--- config.mk ---
export PLATFORM = asap7
export DESIGN_NAME = pipeline_stage_reg
export DESIGN_NICKNAME = d
export VERILOG_FILES = /design/src/rtl/pipe_pkg.sv /design/src/rtl/pipe_sat_counter.sv /design/src/rtl/pipeline_stage_reg.sv
export SDC_FILE = /design/constraint.sdc
export NUM_CORES = 1
export LEC_CHECK = 0
export ABC_AREA = 1
export ABC_CLOCK_PERIOD_IN_PS = 2110
export BUFFER_PORTS_ARGS = -buffer_cell BUFx2_ASAP7_75t_R
export CORE_ASPECT_RATIO = 1.4
export CORE_MARGIN = 1
export CORE_UTILIZATION = 60
export CORNER = TC
export CTS_CLUSTER_DIAMETER = 30
export DETAILED_ROUTE_END_ITERATION = 8
export PLACE_DENSITY = 0.84
export SLEW_MARGIN = 20
export SYNTH_ARGS = -nofsm -noshare
export SYNTH_HDL_FRONTEND = slang
export SYNTH_SLANG_ARGS = --single-unit
--- constraint.sdc ---
# times in ps, capacitances in fF
create_clock -name clk -period 2110 [get_ports clk]
set_input_delay 422 -clock clk [delete_from_list [all_inputs] [get_ports clk]]
set_output_delay 422 -clock clk [all_outputs]
set_load 0.5 [all_outputs]
--- src/rtl/pipe_pkg.sv ---
// Shared types and constants for the pipeline stage register.
package pipe_pkg;

    // Occupancy of the stage: nothing held, main register held, main and skid held.
    typedef enum logic [1:0] {
        EMPTY = 2'b00,
        ONE   = 2'b01,
        TWO   = 2'b10
    } state_t;

    // Upper bound on the control-vector width that NOP_CTRL can be sliced to.
    localparam int CTRL_W_MAX = 1024;

    // All-zero control vector: a bubble that does nothing in any stage.
    localparam logic [CTRL_W_MAX-1:0] NOP_CTRL = '0;

    // A stalled cycle is one where the head entry is valid but not taken.
    function automatic logic stall_cond(input logic valid, input logic ready);
        return valid & ~ready;
    endfunction

endpackage

--- src/rtl/pipe_sat_counter.sv ---
// Saturating up-counter; sticks at all-ones and is cleared only by reset.
module pipe_sat_counter #(
    parameter int W = 16
) (
    input  logic         clk,
    input  logic         reset,
    input  logic         inc,
    output logic [W-1:0] value
);

    logic [W-1:0] value_q;
    logic [W-1:0] value_d;

    // Next count: add one unless already saturated.
    always_comb begin
        value_d = value_q;
        if (inc && (value_q != {W{1'b1}})) begin
            value_d = value_q + {{(W-1){1'b0}}, 1'b1};
        end else begin
            value_d = value_q;
        end
    end

    // Count register with asynchronous clear.
    always_ff @(posedge clk or posedge reset) begin
        if (reset) begin
            value_q <= '0;
        end else begin
            value_q <= value_d;
        end
    end

    assign value = value_q;

endmodule

--- src/rtl/pipeline_stage_reg.sv ---
// Valid/ready pipeline stage register with optional 2-entry skid buffer,
// synchronous flush and a saturating stall counter.
module pipeline_stage_reg #(
    parameter int                DATA_W    = 32,
    parameter int                CTRL_W    = 16,
    parameter logic [DATA_W-1:0] RESET_VAL = '0,
    parameter int                SKID      = 1,
    parameter int                CNT_W     = 16
) (
    input  logic              clk,
    input  logic              reset,
    input  logic              flush,
    input  logic              in_valid,
    output logic              in_ready,
    input  logic [DATA_W-1:0] in_data,
    input  logic [CTRL_W-1:0] in_ctrl,
    output logic              out_valid,
    input  logic              out_ready,
    output logic [DATA_W-1:0] out_data,
    output logic [CTRL_W-1:0] out_ctrl,
    output logic [CNT_W-1:0]  stall_count
);

    import pipe_pkg::*;

    localparam logic [CTRL_W-1:0] NOP     = NOP_CTRL[CTRL_W-1:0];
    localparam logic              SKID_EN = (SKID != 0);

    state_t             state_q;
    state_t             state_d;
    logic [DATA_W-1:0]  main_data_q;
    logic [DATA_W-1:0]  main_data_d;
    logic [CTRL_W-1:0]  main_ctrl_q;
    logic [CTRL_W-1:0]  main_ctrl_d;
    logic [DATA_W-1:0]  skid_data_q;
    logic [DATA_W-1:0]  skid_data_d;
    logic [CTRL_W-1:0]  skid_ctrl_q;
    logic [CTRL_W-1:0]  skid_ctrl_d;
    logic               accept_s;
    logic               issue_s;

    assign out_valid = (state_q != EMPTY);
    assign accept_s  = in_valid & in_ready;
    assign issue_s   = out_valid & out_ready;

    // main_ctrl_q is cleared whenever the stage empties, so the head control
    // is already a NOP while out_valid is low and can be driven straight out.
    assign out_data  = main_data_q;
    assign out_ctrl  = main_ctrl_q;

    generate
        if (SKID != 0) begin : g_skid_ready
            // Registered-state only: breaks the out_ready -> in_ready path.
            assign in_ready = !reset && (state_q != TWO);
        end else begin : g_pass_ready
            assign in_ready = !reset && (!out_valid || out_ready);
        end
    endgenerate

    // Handshake FSM next state and register loads; flush overrides everything.
    always_comb begin
        state_d     = state_q;
        main_data_d = main_data_q;
        main_ctrl_d = main_ctrl_q;
        skid_data_d = skid_data_q;
        skid_ctrl_d = skid_ctrl_q;
        if (flush) begin
            state_d     = EMPTY;
            main_ctrl_d = NOP;
            skid_ctrl_d = NOP;
        end else begin
            case (state_q)
                EMPTY: begin
                    if (accept_s) begin
                        main_data_d = in_data;
                        main_ctrl_d = in_ctrl;
                        state_d     = ONE;
                    end else begin
                        state_d = EMPTY;
                    end
                end
                ONE: begin
                    if (accept_s && issue_s) begin
                        main_data_d = in_data;
                        main_ctrl_d = in_ctrl;
                        state_d     = ONE;
                    end else if (accept_s && SKID_EN) begin
                        skid_data_d = in_data;
                        skid_ctrl_d = in_ctrl;
                        state_d     = TWO;
                    end else if (issue_s) begin
                        main_ctrl_d = NOP;
                        state_d     = EMPTY;
                    end else begin
                        state_d = ONE;
                    end
                end
                TWO: begin
                    if (issue_s) begin
                        main_data_d = skid_data_q;
                        main_ctrl_d = skid_ctrl_q;
                        skid_ctrl_d = NOP;
                        state_d     = ONE;
                    end else begin
                        state_d = TWO;
                    end
                end
                default: begin
                    state_d     = EMPTY;
                    main_ctrl_d = NOP;
                    skid_ctrl_d = NOP;
                end
            endcase
        end
    end

    // State, main and skid registers with asynchronous reset.
    always_ff @(posedge clk or posedge reset) begin
        if (reset) begin
            state_q     <= EMPTY;
            main_data_q <= RESET_VAL;
            main_ctrl_q <= NOP;
            skid_data_q <= '0;
            skid_ctrl_q <= NOP;
        end else begin
            state_q     <= state_d;
            main_data_q <= main_data_d;
            main_ctrl_q <= main_ctrl_d;
            skid_data_q <= skid_data_d;
            skid_ctrl_q <= skid_ctrl_d;
        end
    end

    pipe_sat_counter #(
        .W (CNT_W)
    ) u_stall_cnt (
        .clk   (clk),
        .reset (reset),
        .inc   (stall_cond(out_valid, out_ready)),
        .value (stall_count)
    );

endmodule
Yosys cells after proc, flatten, opt, wreduce, memory -nomap -nowiden. Index checks and enable logic that the tools add are counted.

Muxes and demuxes: 21. Add/subtract/negate cells: 1. Bitwise logic cells: 6. Reduce and logical (&&, ||, !) cells: 11. Eq/ne operators: 14.

Operator list (count): 16-bit two-way mux (8); 32-bit two-way mux (3); 16-bit one-hot mux with 3 select lines (2); 32-bit one-hot mux with 3 select lines (1); 16-bit by 1-bit adder with 16-bit output (second input constant) (1); 16-bit != test (second input constant) (1); 3-bit != test (second input constant) (4); 4-bit AND reduction (3); 2-bit != test (second input constant) (5); 2-bit two-way mux (4); 4-bit != test (second input constant) (2); 2-bit one-hot mux with 3 select lines (1); 5-bit AND reduction (1); 1-bit bitwise AND (3); 1-bit logical AND (3); 1-bit inverter (3); 3-bit nonzero test (1); 2-bit by 1-bit == test with 1-bit output (second input constant) (1); 2-bit == test (second input constant) (1); 2-bit logical NOT (1); 1-bit two-way mux (2); 2-bit nonzero test (1); 1-bit logical NOT (1).

Word-level logic and storage cells: 59. Register bits: 114.

Depth between registers and ports, before layout. Gate-level depths: netlist of run 1.

Word-level depth: 7. Gate-level depth with buffers: 10. Mapped depth without buffers: 8.

Hierarchy. Synthesis of run 1 repeated with hierarchy kept, for this count alone.

Cells, all modules: 671. Area, all modules: 94.508 um2.

Modules (own cells, without submodules): pipeline_stage_reg (cells an instance 548, area each 77.478 um2, instances 1); pipe_sat_counter (cells an instance 123, area each 17.029 um2, instances 1).

Worst setup path after synthesis of run 1. No wires, ideal clock.

Kind: input to register. Start: in reset. End: reg skid_ctrl_q[10]. Buffers on the path: 1. Arrival time: 990.0 ps. Cell stages on the path: 7. Slack: 1093.1 ps. Cell sequence: INVx1 -> AND3x1 -> NOR2x1 -> OAI21x1 -> BUFx3 -> NAND2x1 -> OAI21x1.

Cells in the longest elaborated chain, start to end: 6. Elaborated cells between the ends (all ways): 7.

Ends and longest elaborated chain: start: declaration (RTL line pipeline_stage_reg.sv:11) `input logic reset,`; 1-bit logical NOT (no source line) *; 1-bit logical AND * (RTL line pipeline_stage_reg.sv:54) `assign in_ready = !reset && (state_q != TWO);`; 1-bit bitwise AND * (RTL line pipeline_stage_reg.sv:43) `assign accept_s = in_valid & in_ready;`; 1-bit logical AND (RTL line pipeline_stage_reg.sv:83) `if (accept_s && issue_s) begin`; 3-bit != test (no source line); 4-bit AND reduction (no source line) *; end signal: assignment (RTL line pipeline_stage_reg.sv:130) `skid_ctrl_q <= skid_ctrl_d;`; end: declaration (RTL line pipeline_stage_reg.sv:37) `logic [CTRL_W-1:0] skid_ctrl_q;`.

Mark *: on every way between the ends. The rest lies on a longest branch, timed or not. A chain may end at the register's enable or synchronous reset.

Worst setup path after layout of run 1.
Start: in reset. End: out in_ready.

Cells in the longest elaborated chain, start to end: 2.

Ends and longest elaborated chain: 1-bit logical NOT (no source line); 1-bit logical AND (RTL line pipeline_stage_reg.sv:54); end: declaration (RTL line pipeline_stage_reg.sv:14) `output logic in_ready,`.

No other way between the ends.

==> results of run 1 <==
## worst paths after layout
check	end	startpoint	cells after the start
max	in_ready	reset	3
min	skid_ctrl_q[12]	skid_ctrl_q[12]	1
max reg2reg	out_ctrl[4]	state_q[1]	5
min reg2reg	skid_ctrl_q[12]	skid_ctrl_q[12]	1
max in group asynchronous	skid_data_q[17]	reset	4
min in group asynchronous	out_ctrl[13]	reset	2
## flip-flops by register name, indices dropped and copies added (netlist names)
signal,flops
out_data,32
state_q,2
skid_data_q,32
out_ctrl,16
u_stall_cnt.value,16
skid_ctrl_q,16
## worst max-delay path: cells and delay by family
family                 cells  cell delay, ps
buffers and inverters      2              45
AND/OR/NAND/NOR            1              18
## logic make-up after synthesis
logic type      Yosys count  share of synthesized area [%]
compound gates          219                           26.0
simple gates            198                           19.4
buf+inv                 140                           8.16
flops                   114                           46.3
other cells               1                         0.0469
## per-stage QoR
stage | std cells | power, µW | hold slack [ps]
4_1_cts | 1007 | 187 | 56.6
6_report | 1009 | 187 | 56.8
3_5_place_dp | 975 | 119 | 56.9
5_1_grt | 1009 | 193 | 57.9
3_3_place_gp | 975 | 118 | 56.4
2_1_floorplan | 785 | 106 | 54.9
## per-layer routing
| layer | share of wire (%) | vias to the layer above |
|---|---|---|
| M6 | 0 | 0 |
| M3 | 54 | 401 |
| M1 | - | 2502 |
| M2 | 32 | 3680 |
| M4 | 10 | 80 |
| M7 | 0 | - |
| M5 | 3.8 | 0 |
## report_power, final
part           switching, µW  internal (µW)
combinational           25.8           20.4
sequential              6.40           65.6
clock                   28.9           40.0
total                   61.1            126
## cell usage in the layout, fill, tap and decap left out
cell and instances:
AO22x1 16, NOR2x1 103, BUFx4 1, AOI21x1 35
TIEHIx1 114, INVx4 4, NOR2x2 4, OR3x1 4
INVx1 95, DFFASRHQNx1 114, BUFx3 5, NAND2x2 2
AND4x1 1, BUFx2 120, INVx5 4, NOR3x1 2
OA21x2 1, OA211x2 1, INVx3 5, AND2x2 17
OAI22x1 16, BUFx16f 2, NAND2x1 27, AND3x1 34
INVx2 2, BUFx8 1, BUFx10 17, OAI21x1 82
NAND3x1 4, AO21x1 68
## layout make-up
cell class | instances | share of cell area, %
clock buffers | 21 | 3.45
clock inverters | 11 | 0.854
inverters | 99 | 3.93
multi-input cells | 417 | 37.6
flip-flops and latches | 114 | 38.3
well taps | 108 | 2.79
tie cells | 114 | 4.42
repair buffers | 125 | 8.59
==> qor.txt, run 1 <==
share of layout cells above drive strength 1: 20.6%
critical path cell sequence: BUFx2 -> NOR2x2 -> BUFx2
DP Wirelength: 1280 µm
Area growth syn-to-layout: 20.9%
WL M2: 594 µm
Layout Nets: 941
design area: 113 µm²
crit-path max FO: 3
critical path capture point type: output port
GR Layer Usage M2: 22.8%
Final Hold Vio Count: 0
area occupied by multi-input gates: 42.4 µm²
Final Util: 73.8%
GRT overflow: 0
placed inst area: 107 µm²
final antenna-violating net count: 0
top cells by area, synth: DFFASRHQNx1 46%, OAI21x1 10%, NOR2x1 9.7%, AO21x1 6.4%, INVx1 4.6%
# clock sinks: 114
vias in the first global route: 6577
row count: 54
Yosys top cell area share: 46.3%
synthesized instance count: 672
Tcrit/Tclk final: 43.0%
Warnings, synthesis: 1
post-synthesis cell type count: 24
PD cells: 1660 nW/µm²
#FFs+latches synth: 114
DR WL/cell: 1.81 µm
Crit Path Class: in2out
min Tclk post-route: 907 ps
min setup slack post-route: 1203 ps
worst vdd ir: 1140 µV
M3 routed WL: 983 µm
asr flop ratio synth: 100%
I/O pins: 119
CTS Root Cell: BUFx4
# fillers: 799
max-slew violation count: 0
Max stage delay cell, worst path: BUFx2
sequential cell area: 43.2 µm²
Post-Place Worst Slack: 1203 ps
CTS Buf Count: 17
critical path launch point type: input port
Post-CTS Setup Bufs: 0
Vias per Instance: 6.60
Reg clk slew, reported paths: 14 ps
Synth top cells by count: 114 x DFFASRHQNx1, 103 x NOR2x1, 97 x INVx1, 82 x OAI21x1, 68 x AO21x1
crit path DAT: 485 ps
CP peak stage delay: 23 ps
drt first pass iters: 3
number of diodes: 0
Clock Skew: 7.45 ps
Syn Area/Cell: 0.139 µm²
max_cap viols: 0
Total GRT Usage: 10.9%
first-pass GRT wire length: 3010 µm
Most Crowded Layer GR: M3
RSZ-0062 raised after global routing: no
Most Frequent Cell on Critical Path: BUFx2
initial DRC count: 107
DRC errors left: 0
clock buffer depth: 2
Clock Latency Late Sink: 84 ps
Setup Total Neg Slack: 0 ps
grt M4 use: 3.14%
f_max: 1100 MHz
M3 global-route usage: 24.0%
starting density of the core: 61.0%
Via Count: 6663
Yosys top cell by area: DFFASRHQNx1
IO Port Bufs: 118
count of final setup violators: 0
Synth Flop Type: DFFASRHQNx1
CTS tree: done
Die Area: 210 µm²
die height: 16.7 µm
reg-to-reg slack, setup: 1581 ps
Slew HR: 24.1%
Post-CTS Hold Buffers: 0
Worst Hold Class: reg2reg
status: finished, final reports clean
Post-CTS Resized: 0
Routed WL: 1830 µm
Tightest Pin Transition: 243 ps
CTS HTree Levels: 4
Syn Std Cell Area: 93.2 µm²
Leak: 0.0737 µW
most frequent cell after synthesis: DFFASRHQNx1
GP Congestion: 0.537
WP data required: 1688 ps
Core ar.: 153 µm²
pin count of the biggest net entering global routing: 80
Die Wd: 12.5 µm
M4 WL: 183 µm
register area share after synthesis: 46.3%
(Power assumes the default switching activity.)
==> run 2: changes to the inputs <==
--- a/config.mk
+++ b/config.mk
@@ -5,16 +5,16 @@
 export SDC_FILE = /design/constraint.sdc
 export NUM_CORES = 1
 export LEC_CHECK = 0
-export ABC_AREA = 1
-export ABC_CLOCK_PERIOD_IN_PS = 2110
+export ABC_AREA = 0
+export ABC_CLOCK_PERIOD_IN_PS = 890
 export BUFFER_PORTS_ARGS = -buffer_cell BUFx2_ASAP7_75t_R
 export CORE_ASPECT_RATIO = 1.4
 export CORE_MARGIN = 1
-export CORE_UTILIZATION = 60
+export CORE_UTILIZATION = 57
 export CORNER = TC
 export CTS_CLUSTER_DIAMETER = 30
 export DETAILED_ROUTE_END_ITERATION = 8
-export PLACE_DENSITY = 0.84
+export PLACE_DENSITY = 0.81
 export SLEW_MARGIN = 20
 export SYNTH_ARGS = -nofsm -noshare
 export SYNTH_HDL_FRONTEND = slang
==> constraint.sdc (replaced) <==
# times in ps, capacitances in fF
create_clock -name clk -period 890 [get_ports clk]
set_input_delay 178 -clock clk [delete_from_list [all_inputs] [get_ports clk]]
set_output_delay 178 -clock clk [all_outputs]
set_load 0.5 [all_outputs]
==> run 2 against run 1 <==
  * Die area is 3.8% lower
  * Utilization is 3.0 points lower
  * Count of clock-buffer cells in the layout is 1 higher
  * Synthesized cell count is 13% lower
  * Total power is 140% higher
  * Routed wire length is 13% lower
  * Flip-flop and latch count stayed put
  * Worst setup slack worse by 840 ps
  * Combinational power is 100% higher
  * Synthesized area is 9.2% lower
  * Clock power grew to 2.5 times the previous value
  * Via count is 13% lower
  * Critical endpoint unchanged
  * Highest routed layer unchanged
==> qor.txt, run 2 <==
I/O pins: 119 (unchanged)
min Tclk post-route: 526 ps
Layout Nets: 855 (-9.1%)
Clock Latency Late Sink: 82 ps (about the same)
DRC errors left: 0 (unchanged)
Yosys top cell area share: 51.0% (+4.7 points)
IO Port Bufs: 118 (unchanged)
register area share after synthesis: 51.0% (+4.7 points)
share of layout cells above drive strength 1: 31.0% (+10 points)
final antenna-violating net count: 0 (unchanged)
Synth top cells by count: 114 x DFFASRHQNx1, 96 x INVx1, 73 x OA21x2, 69 x NAND2x1, 41 x NOR2x1
crit-path max FO: 68 (+65)
Syn Area/Cell: 0.145 µm² (+4.7%)
max-slew violation count: 0 (unchanged)
#FFs+latches synth: 114 (unchanged)
number of diodes: 0 (unchanged)
# fillers: 762 (-4.6%)
Leak: 0.0727 µW (-1.3%)
crit path DAT: 348 ps (-137 ps)
Warnings, synthesis: 1 (unchanged)
Yosys top cell by area: DFFASRHQNx1
Area growth syn-to-layout: 22.7%
most common cell after layout, fill and taps aside: BUFx2
critical path capture point type: output port
Crit Path Class: in2out
Worst Hold Class: reg2reg
Synth Flop Type: DFFASRHQNx1
most frequent cell after synthesis: DFFASRHQNx1
Post-CTS Resized: 0 (unchanged)
design area: 104 µm² (-7.8%)
Post-CTS Hold Buffers: 0 (unchanged)
drt first pass iters: 2 (-1)
initial DRC count: 129 (+21%)
Total GRT Usage: 9.95% (-0.97 points)
CTS Root Cell: BUFx4
Post-CTS Setup Bufs: 0 (unchanged)
PD cells: 4300 nW/µm² (+160%)
count of final setup violators: 0 (unchanged)
vias in the first global route: 5650 (-14%)
post-synthesis cell type count: 27 (+13%)
Post-Place Worst Slack: 365 ps (-838 ps)
WP data required: 712 ps (-976 ps)
Final Hold Vio Count: 0 (unchanged)
GRT overflow: 0 (unchanged)
first-pass GRT wire length: 2630 µm (-13%)
clock buffer depth: 2 (unchanged)
DR WL/cell: 1.73 µm (-4.8%)
min setup slack post-route: 364 ps (-839 ps)
DP Wirelength: 1130 µm (-12%)
row count: 53 (-1.9%)
CTS Buf Count: 17 (unchanged)
most frequent cells in the layout: 118 x BUFx2, 114 x DFFASRHQNx1, 114 x TIEHIx1
Slew HR: 24.5% (+0.41 points)
asr flop ratio synth: 100% (unchanged)
top cells by area, synth: DFFASRHQNx1 51%, OA21x2 8.8%, NAND2x1 7.1%, INVx1 5.0%, NOR2x1 4.2%
die height: 16.4 µm (-2.0%)
Tcrit/Tclk final: 59.1%
Reg clk slew, reported paths: 14 ps (about the same)
Vias per Instance: 6.33 (-4.2%)
Routed WL: 1590 µm (-13%)
CTS tree: done
GP Congestion: 0.543 (+1.1%)
Tightest Pin Transition: 242 ps (-1.31 ps)
Clock Skew: 5.46 ps (-1.99 ps)
synthesized instance count: 583 (-13%)
pin count of the biggest net entering global routing: 69 (-14%)
Core ar.: 147 µm² (-3.9%)
Via Count: 5829 (-13%)
status: finished, final reports clean
# clock sinks: 114 (unchanged)
f_max: 1900 MHz
worst vdd ir: 1940 µV (+70%)
Die Wd: 12.3 µm (-1.9%)
Setup Total Neg Slack: 0 ps (unchanged)
Final Util: 70.8% (-3.0 points)
starting density of the core: 57.7% (-3.4 points)
placed inst area: 98.7 µm² (-7.9%)
RSZ-0062 raised after global routing: no
CTS HTree Levels: 4 (unchanged)
Die Area: 202 µm² (-3.8%)
max_cap viols: 0 (unchanged)
critical path launch point type: input port
Syn Std Cell Area: 84.7 µm² (-9.2%)
[run 2: changes by cell type in the layout (fill, tap and decap cells not counted), sizes merged, moves of 16 or more]
cell,change
OA21,+72
AOI22,+16
NAND2,+40
AO21,-29
AOI21,-35
NOR2,-66
AND3,-26
OAI21,-67
OR3,+20
[run 2: kinds of logic (layout without fill, tap and decap cells)]
logic type / after synthesis / in the layout / share of synthesized area (%)
AO/OA/AOI/OAI: 161 / 161 / 20.8
XOR/XNOR: 11 / 11 / 2.12
buffers and inverters: 132 / 251 / 8.61
flip-flops: 114 / 114 / 51.0
other: 1 / 114 / 0.0517
AND/OR/NAND/NOR: 164 / 164 / 17.4
[run 2: final timing paths]
| check | cells after the start | slack, ps | to | start |
|---|---|---|---|---|
| hold / removal | 1 | 56 | skid_ctrl_q[6] | skid_ctrl_q[6] |
| setup / recovery | 4 | 364 | in_ready | reset |
| setup reg to reg | 6 | 500 | skid_data_q[26] | state_q[1] |
| hold reg to reg | 1 | 56 | skid_ctrl_q[6] | skid_ctrl_q[6] |
| min in group asynchronous | 2 | 137 | skid_ctrl_q[11] | reset |
| max in group asynchronous | 3 | 597 | out_data[15] | reset |
[run 2: final cells by class]
class	instances	area, µm²	share of cell area (%)
sequential	114	43.2	41.6
tie	114	4.99	4.80
timing repair buffer	122	8.95	8.62
inverter	97	4.30	4.14
multi-input combinational	336	34.1	32.9
tap	106	3.09	2.98
clock inverter	10	0.846	0.814
clock buffer	22	4.36	4.20
[run 2: routing by layer]
layer | up-vias | global-route usage, % | wire, µm
M7 | - | 0 | 0
M6 | 0 | 0 | 0
M5 | 0 | 3.61 | 74
M4 | 80 | 3.69 | 167
M3 | 352 | 21.2 | 836
M2 | 3202 | 20.3 | 513
M1 | 2195 | - | -
[run 2: critical path, cell delays in order]
cell,delay (ps)
BUFx2,21
INVx3,73
AND2x2,40
BUFx2,19
[run 2: power by group]
group          leakage (µW)  total, µW  internal [µW]  switching (µW)
Sequential           0.0203        178            158            20.9
Combinational        0.0449       94.2           52.4            41.7
Clock               0.00747        174            106            68.2
[run 2: metrics by stage]
stage                     power [µW]  instances  hold slack, ps
after global placement           273        889            56.2
after detailed placement         275        889            56.6
final                            447        921            55.9
after floorplan                  248        696            54.7
after CTS                        448        921            56.3
after global routing             460        921            57.6
==> run 3: changes to the inputs <==
--- a/config.mk
+++ b/config.mk
@@ -6,15 +6,15 @@
 export NUM_CORES = 1
 export LEC_CHECK = 0
 export ABC_AREA = 0
-export ABC_CLOCK_PERIOD_IN_PS = 890
+export ABC_CLOCK_PERIOD_IN_PS = 422
 export BUFFER_PORTS_ARGS = -buffer_cell BUFx2_ASAP7_75t_R
 export CORE_ASPECT_RATIO = 1.4
 export CORE_MARGIN = 1
-export CORE_UTILIZATION = 57
+export CORE_UTILIZATION = 51
 export CORNER = TC
 export CTS_CLUSTER_DIAMETER = 30
 export DETAILED_ROUTE_END_ITERATION = 8
-export PLACE_DENSITY = 0.81
+export PLACE_DENSITY = 0.77
 export SLEW_MARGIN = 20
 export SYNTH_ARGS = -nofsm -noshare
 export SYNTH_HDL_FRONTEND = slang
==> constraint.sdc (replaced) <==
# times in ps, capacitances in fF
create_clock -name clk -period 422 [get_ports clk]
set_input_delay 84.4 -clock clk [delete_from_list [all_inputs] [get_ports clk]]
set_output_delay 84.4 -clock clk [all_outputs]
set_load 0.5 [all_outputs]
==> run 3 against run 2 <==
  * Highest routed layer unchanged
  * Non-clock buffer count rose by 6
  * Largest cell class unchanged
  * Sequential share of layout area fell by 0.36 points
  * First-iteration DRC count fell by 6.2%
==> qor.txt, run 3 (synthesis results as in run 2) <==
Max stage delay cell, worst path: DFFASRHQNx1
WP data required: 483 ps (-229 ps)
GP Congestion: 0.551 (+1.6%)
status: finished, final reports clean
Layout Nets: 861 (+0.70%)
hold path depth: 3 (+2)
min Tclk post-route: 372 ps
drt first pass iters: 4 (+2)
Clock Latency Late Sink: 82 ps (about the same)
Setup Total Neg Slack: 0 ps (unchanged)
# clock sinks: 114 (unchanged)
CTS HTree Levels: 4 (unchanged)
DRC errors left: 0 (unchanged)
max_cap viols: 0 (unchanged)
critical path launch point type: flop
worst r2r path cells: 6 (unchanged)
count of final setup violators: 0 (unchanged)
CTS Buf Count: 17 (unchanged)
CP peak stage delay: 90 ps (+17 ps)
Core ar.: 164 µm² (+12%)
GRT overflow: 0 (unchanged)
Tightest Pin Transition: 180 ps (-61.3 ps)
Leak: 0.0741 µW (+2.0%)
Vias per Instance: 6.28 (-0.74%)
Die Wd: 12.9 µm (+4.8%)
max-slew violation count: 0 (unchanged)
Stages on worst setup path: 6 (+2)
crit path DAT: 434 ps (+85 ps)
die height: 17.2 µm (+5.0%)
row count: 56 (+5.7%)
Reg clk slew, reported paths: 15 ps (about the same)
critical path cell sequence: INVx3 -> OR3x1 -> OR3x1 -> BUFx6f -> NAND2x1 -> OA21x2
clock buffer depth: 2 (unchanged)
sequential cell area: 43.2 µm² (unchanged)
I/O pins: 119 (unchanged)
Area growth syn-to-layout: 23.8%
critical path capture point type: flop
cell family with most CP delay: simple AND/OR/NAND/NOR gates
Worst Hold Class: in2reg
Clock Skew: 5.03 ps (-0.436 ps)
CTS tree: done
Slew HR: 43.6% (+19 points)
DP Wirelength: 1150 µm (+2.1%)
Routed WL: 1590 µm (about the same)
first-pass GRT wire length: 2620 µm (-0.27%)
share of layout cells above drive strength 1: 31.5% (+0.50 points)
crit-path max FO: 65 (-4.4%)
area occupied by multi-input gates: 34.1 µm² (unchanged)
pin count of the biggest net entering global routing: 66 (-4.3%)
Post-CTS Resized: 0 (unchanged)
worst vdd ir: 4360 µV (+120%)
Post-CTS Hold Buffers: 0 (unchanged)
vias in the first global route: 5574 (-1.3%)
Total GRT Usage: 8.89% (-1.1 points)
Final Hold Vio Count: 0 (unchanged)
Most Frequent Cell on Critical Path: OR3x1
Hold WS: 26.0 ps (-29.9 ps)
f_max: 2690 MHz
IO Port Bufs: 118 (unchanged)
PD cells: 8990 nW/µm² (+110%)
RSZ-0062 raised after global routing: no
CTS Root Cell: BUFx4
DR WL/cell: 1.71 µm (-1.2%)
most common cell after layout, fill and taps aside: BUFx2
Post-CTS Setup Bufs: 0 (unchanged)
Via Count: 5861 (+0.55%)
Tcrit/Tclk final: 88.2%
final antenna-violating net count: 0 (unchanged)
number of diodes: 0 (unchanged)
WP buf/inv: 2 (-1)
most frequent cells in the layout: 121 x BUFx2, 114 x DFFASRHQNx1, 114 x TIEHIx1
Crit Path Class: reg2reg
initial DRC count: 121 (-6.2%)
starting density of the core: 51.6% (-6.1 points)
Die Area: 222 µm² (+10%)
# fillers: 858 (+13%)
run 3: power by group:
part | leakage [µW] | internal [µW] | switching [µW] | total (µW)
logic | 0.0464 | 111 | 87.9 | 199
clock network | 0.00748 | 233 | 134 | 367
registers | 0.0203 | 332 | 43.8 | 376
total | 0.0741 | 676 | 266 | 943
run 3: worst register-to-register path, stage by stage (launching register included):
cell	delay (ps)
DFFASRHQNx1	90
INVx3	22
OR3x1	57
OR3x1	42
BUFx6f	29
NAND2x1	85
OA21x2	27
run 3: cell type report:
cell class                      instances  area share, %
Sequential cell                       114           41.2
Multi-Input combinational cell        336           32.6
Timing Repair Buffer                  128           9.21
Tie cell                              114           4.76
Clock buffer                           26           4.54
Inverter                               97           4.10
Tap cell                              112           3.12
Clock inverter                          6          0.459
run 3: layer usage:
metal / track usage, % / routed length (µm) / up-vias
M7: 0 / 0 / -
M6: 0 / 0 / 0
M5: 3.65 / 81 / 0
M4: 2.71 / 123 / 98
M3: 18.2 / 821 / 318
M2: 19.1 / 565 / 3237
M1: - / - / 2208
run 3: through the flow:
| step | instance area [µm²] | setup WS, ps | power (µW) | utilization, % | cells |
|---|---|---|---|---|---|
| 6_report | 105 | 49.7 | 943 | 63.9 | 933 |
| 5_1_grt | 105 | 55.9 | 971 | 63.9 | 933 |
| 4_1_cts | 105 | 64.9 | 948 | 63.9 | 933 |
| 3_5_place_dp | 99.6 | 84.3 | 581 | 60.7 | 901 |
| 3_3_place_gp | 99.6 | 85.8 | 578 | 60.7 | 901 |
| 2_1_floorplan | 89.7 | 23.9 | 522 | - | 696 |
run 3: path summary, 6_finish.rpt:
kind | start | slack (ps) | endpoint
setup / recovery | state_q[1] | 50 | skid_data_q[11]
hold / removal | in_ctrl[8] | 26 | out_ctrl[8]
setup reg to reg | state_q[1] | 50 | skid_data_q[11]
hold reg to reg | skid_ctrl_q[12] | 55 | skid_ctrl_q[12]
max in group asynchronous | reset | 313 | out_ctrl[11]
min in group asynchronous | reset | 50 | out_data[2]
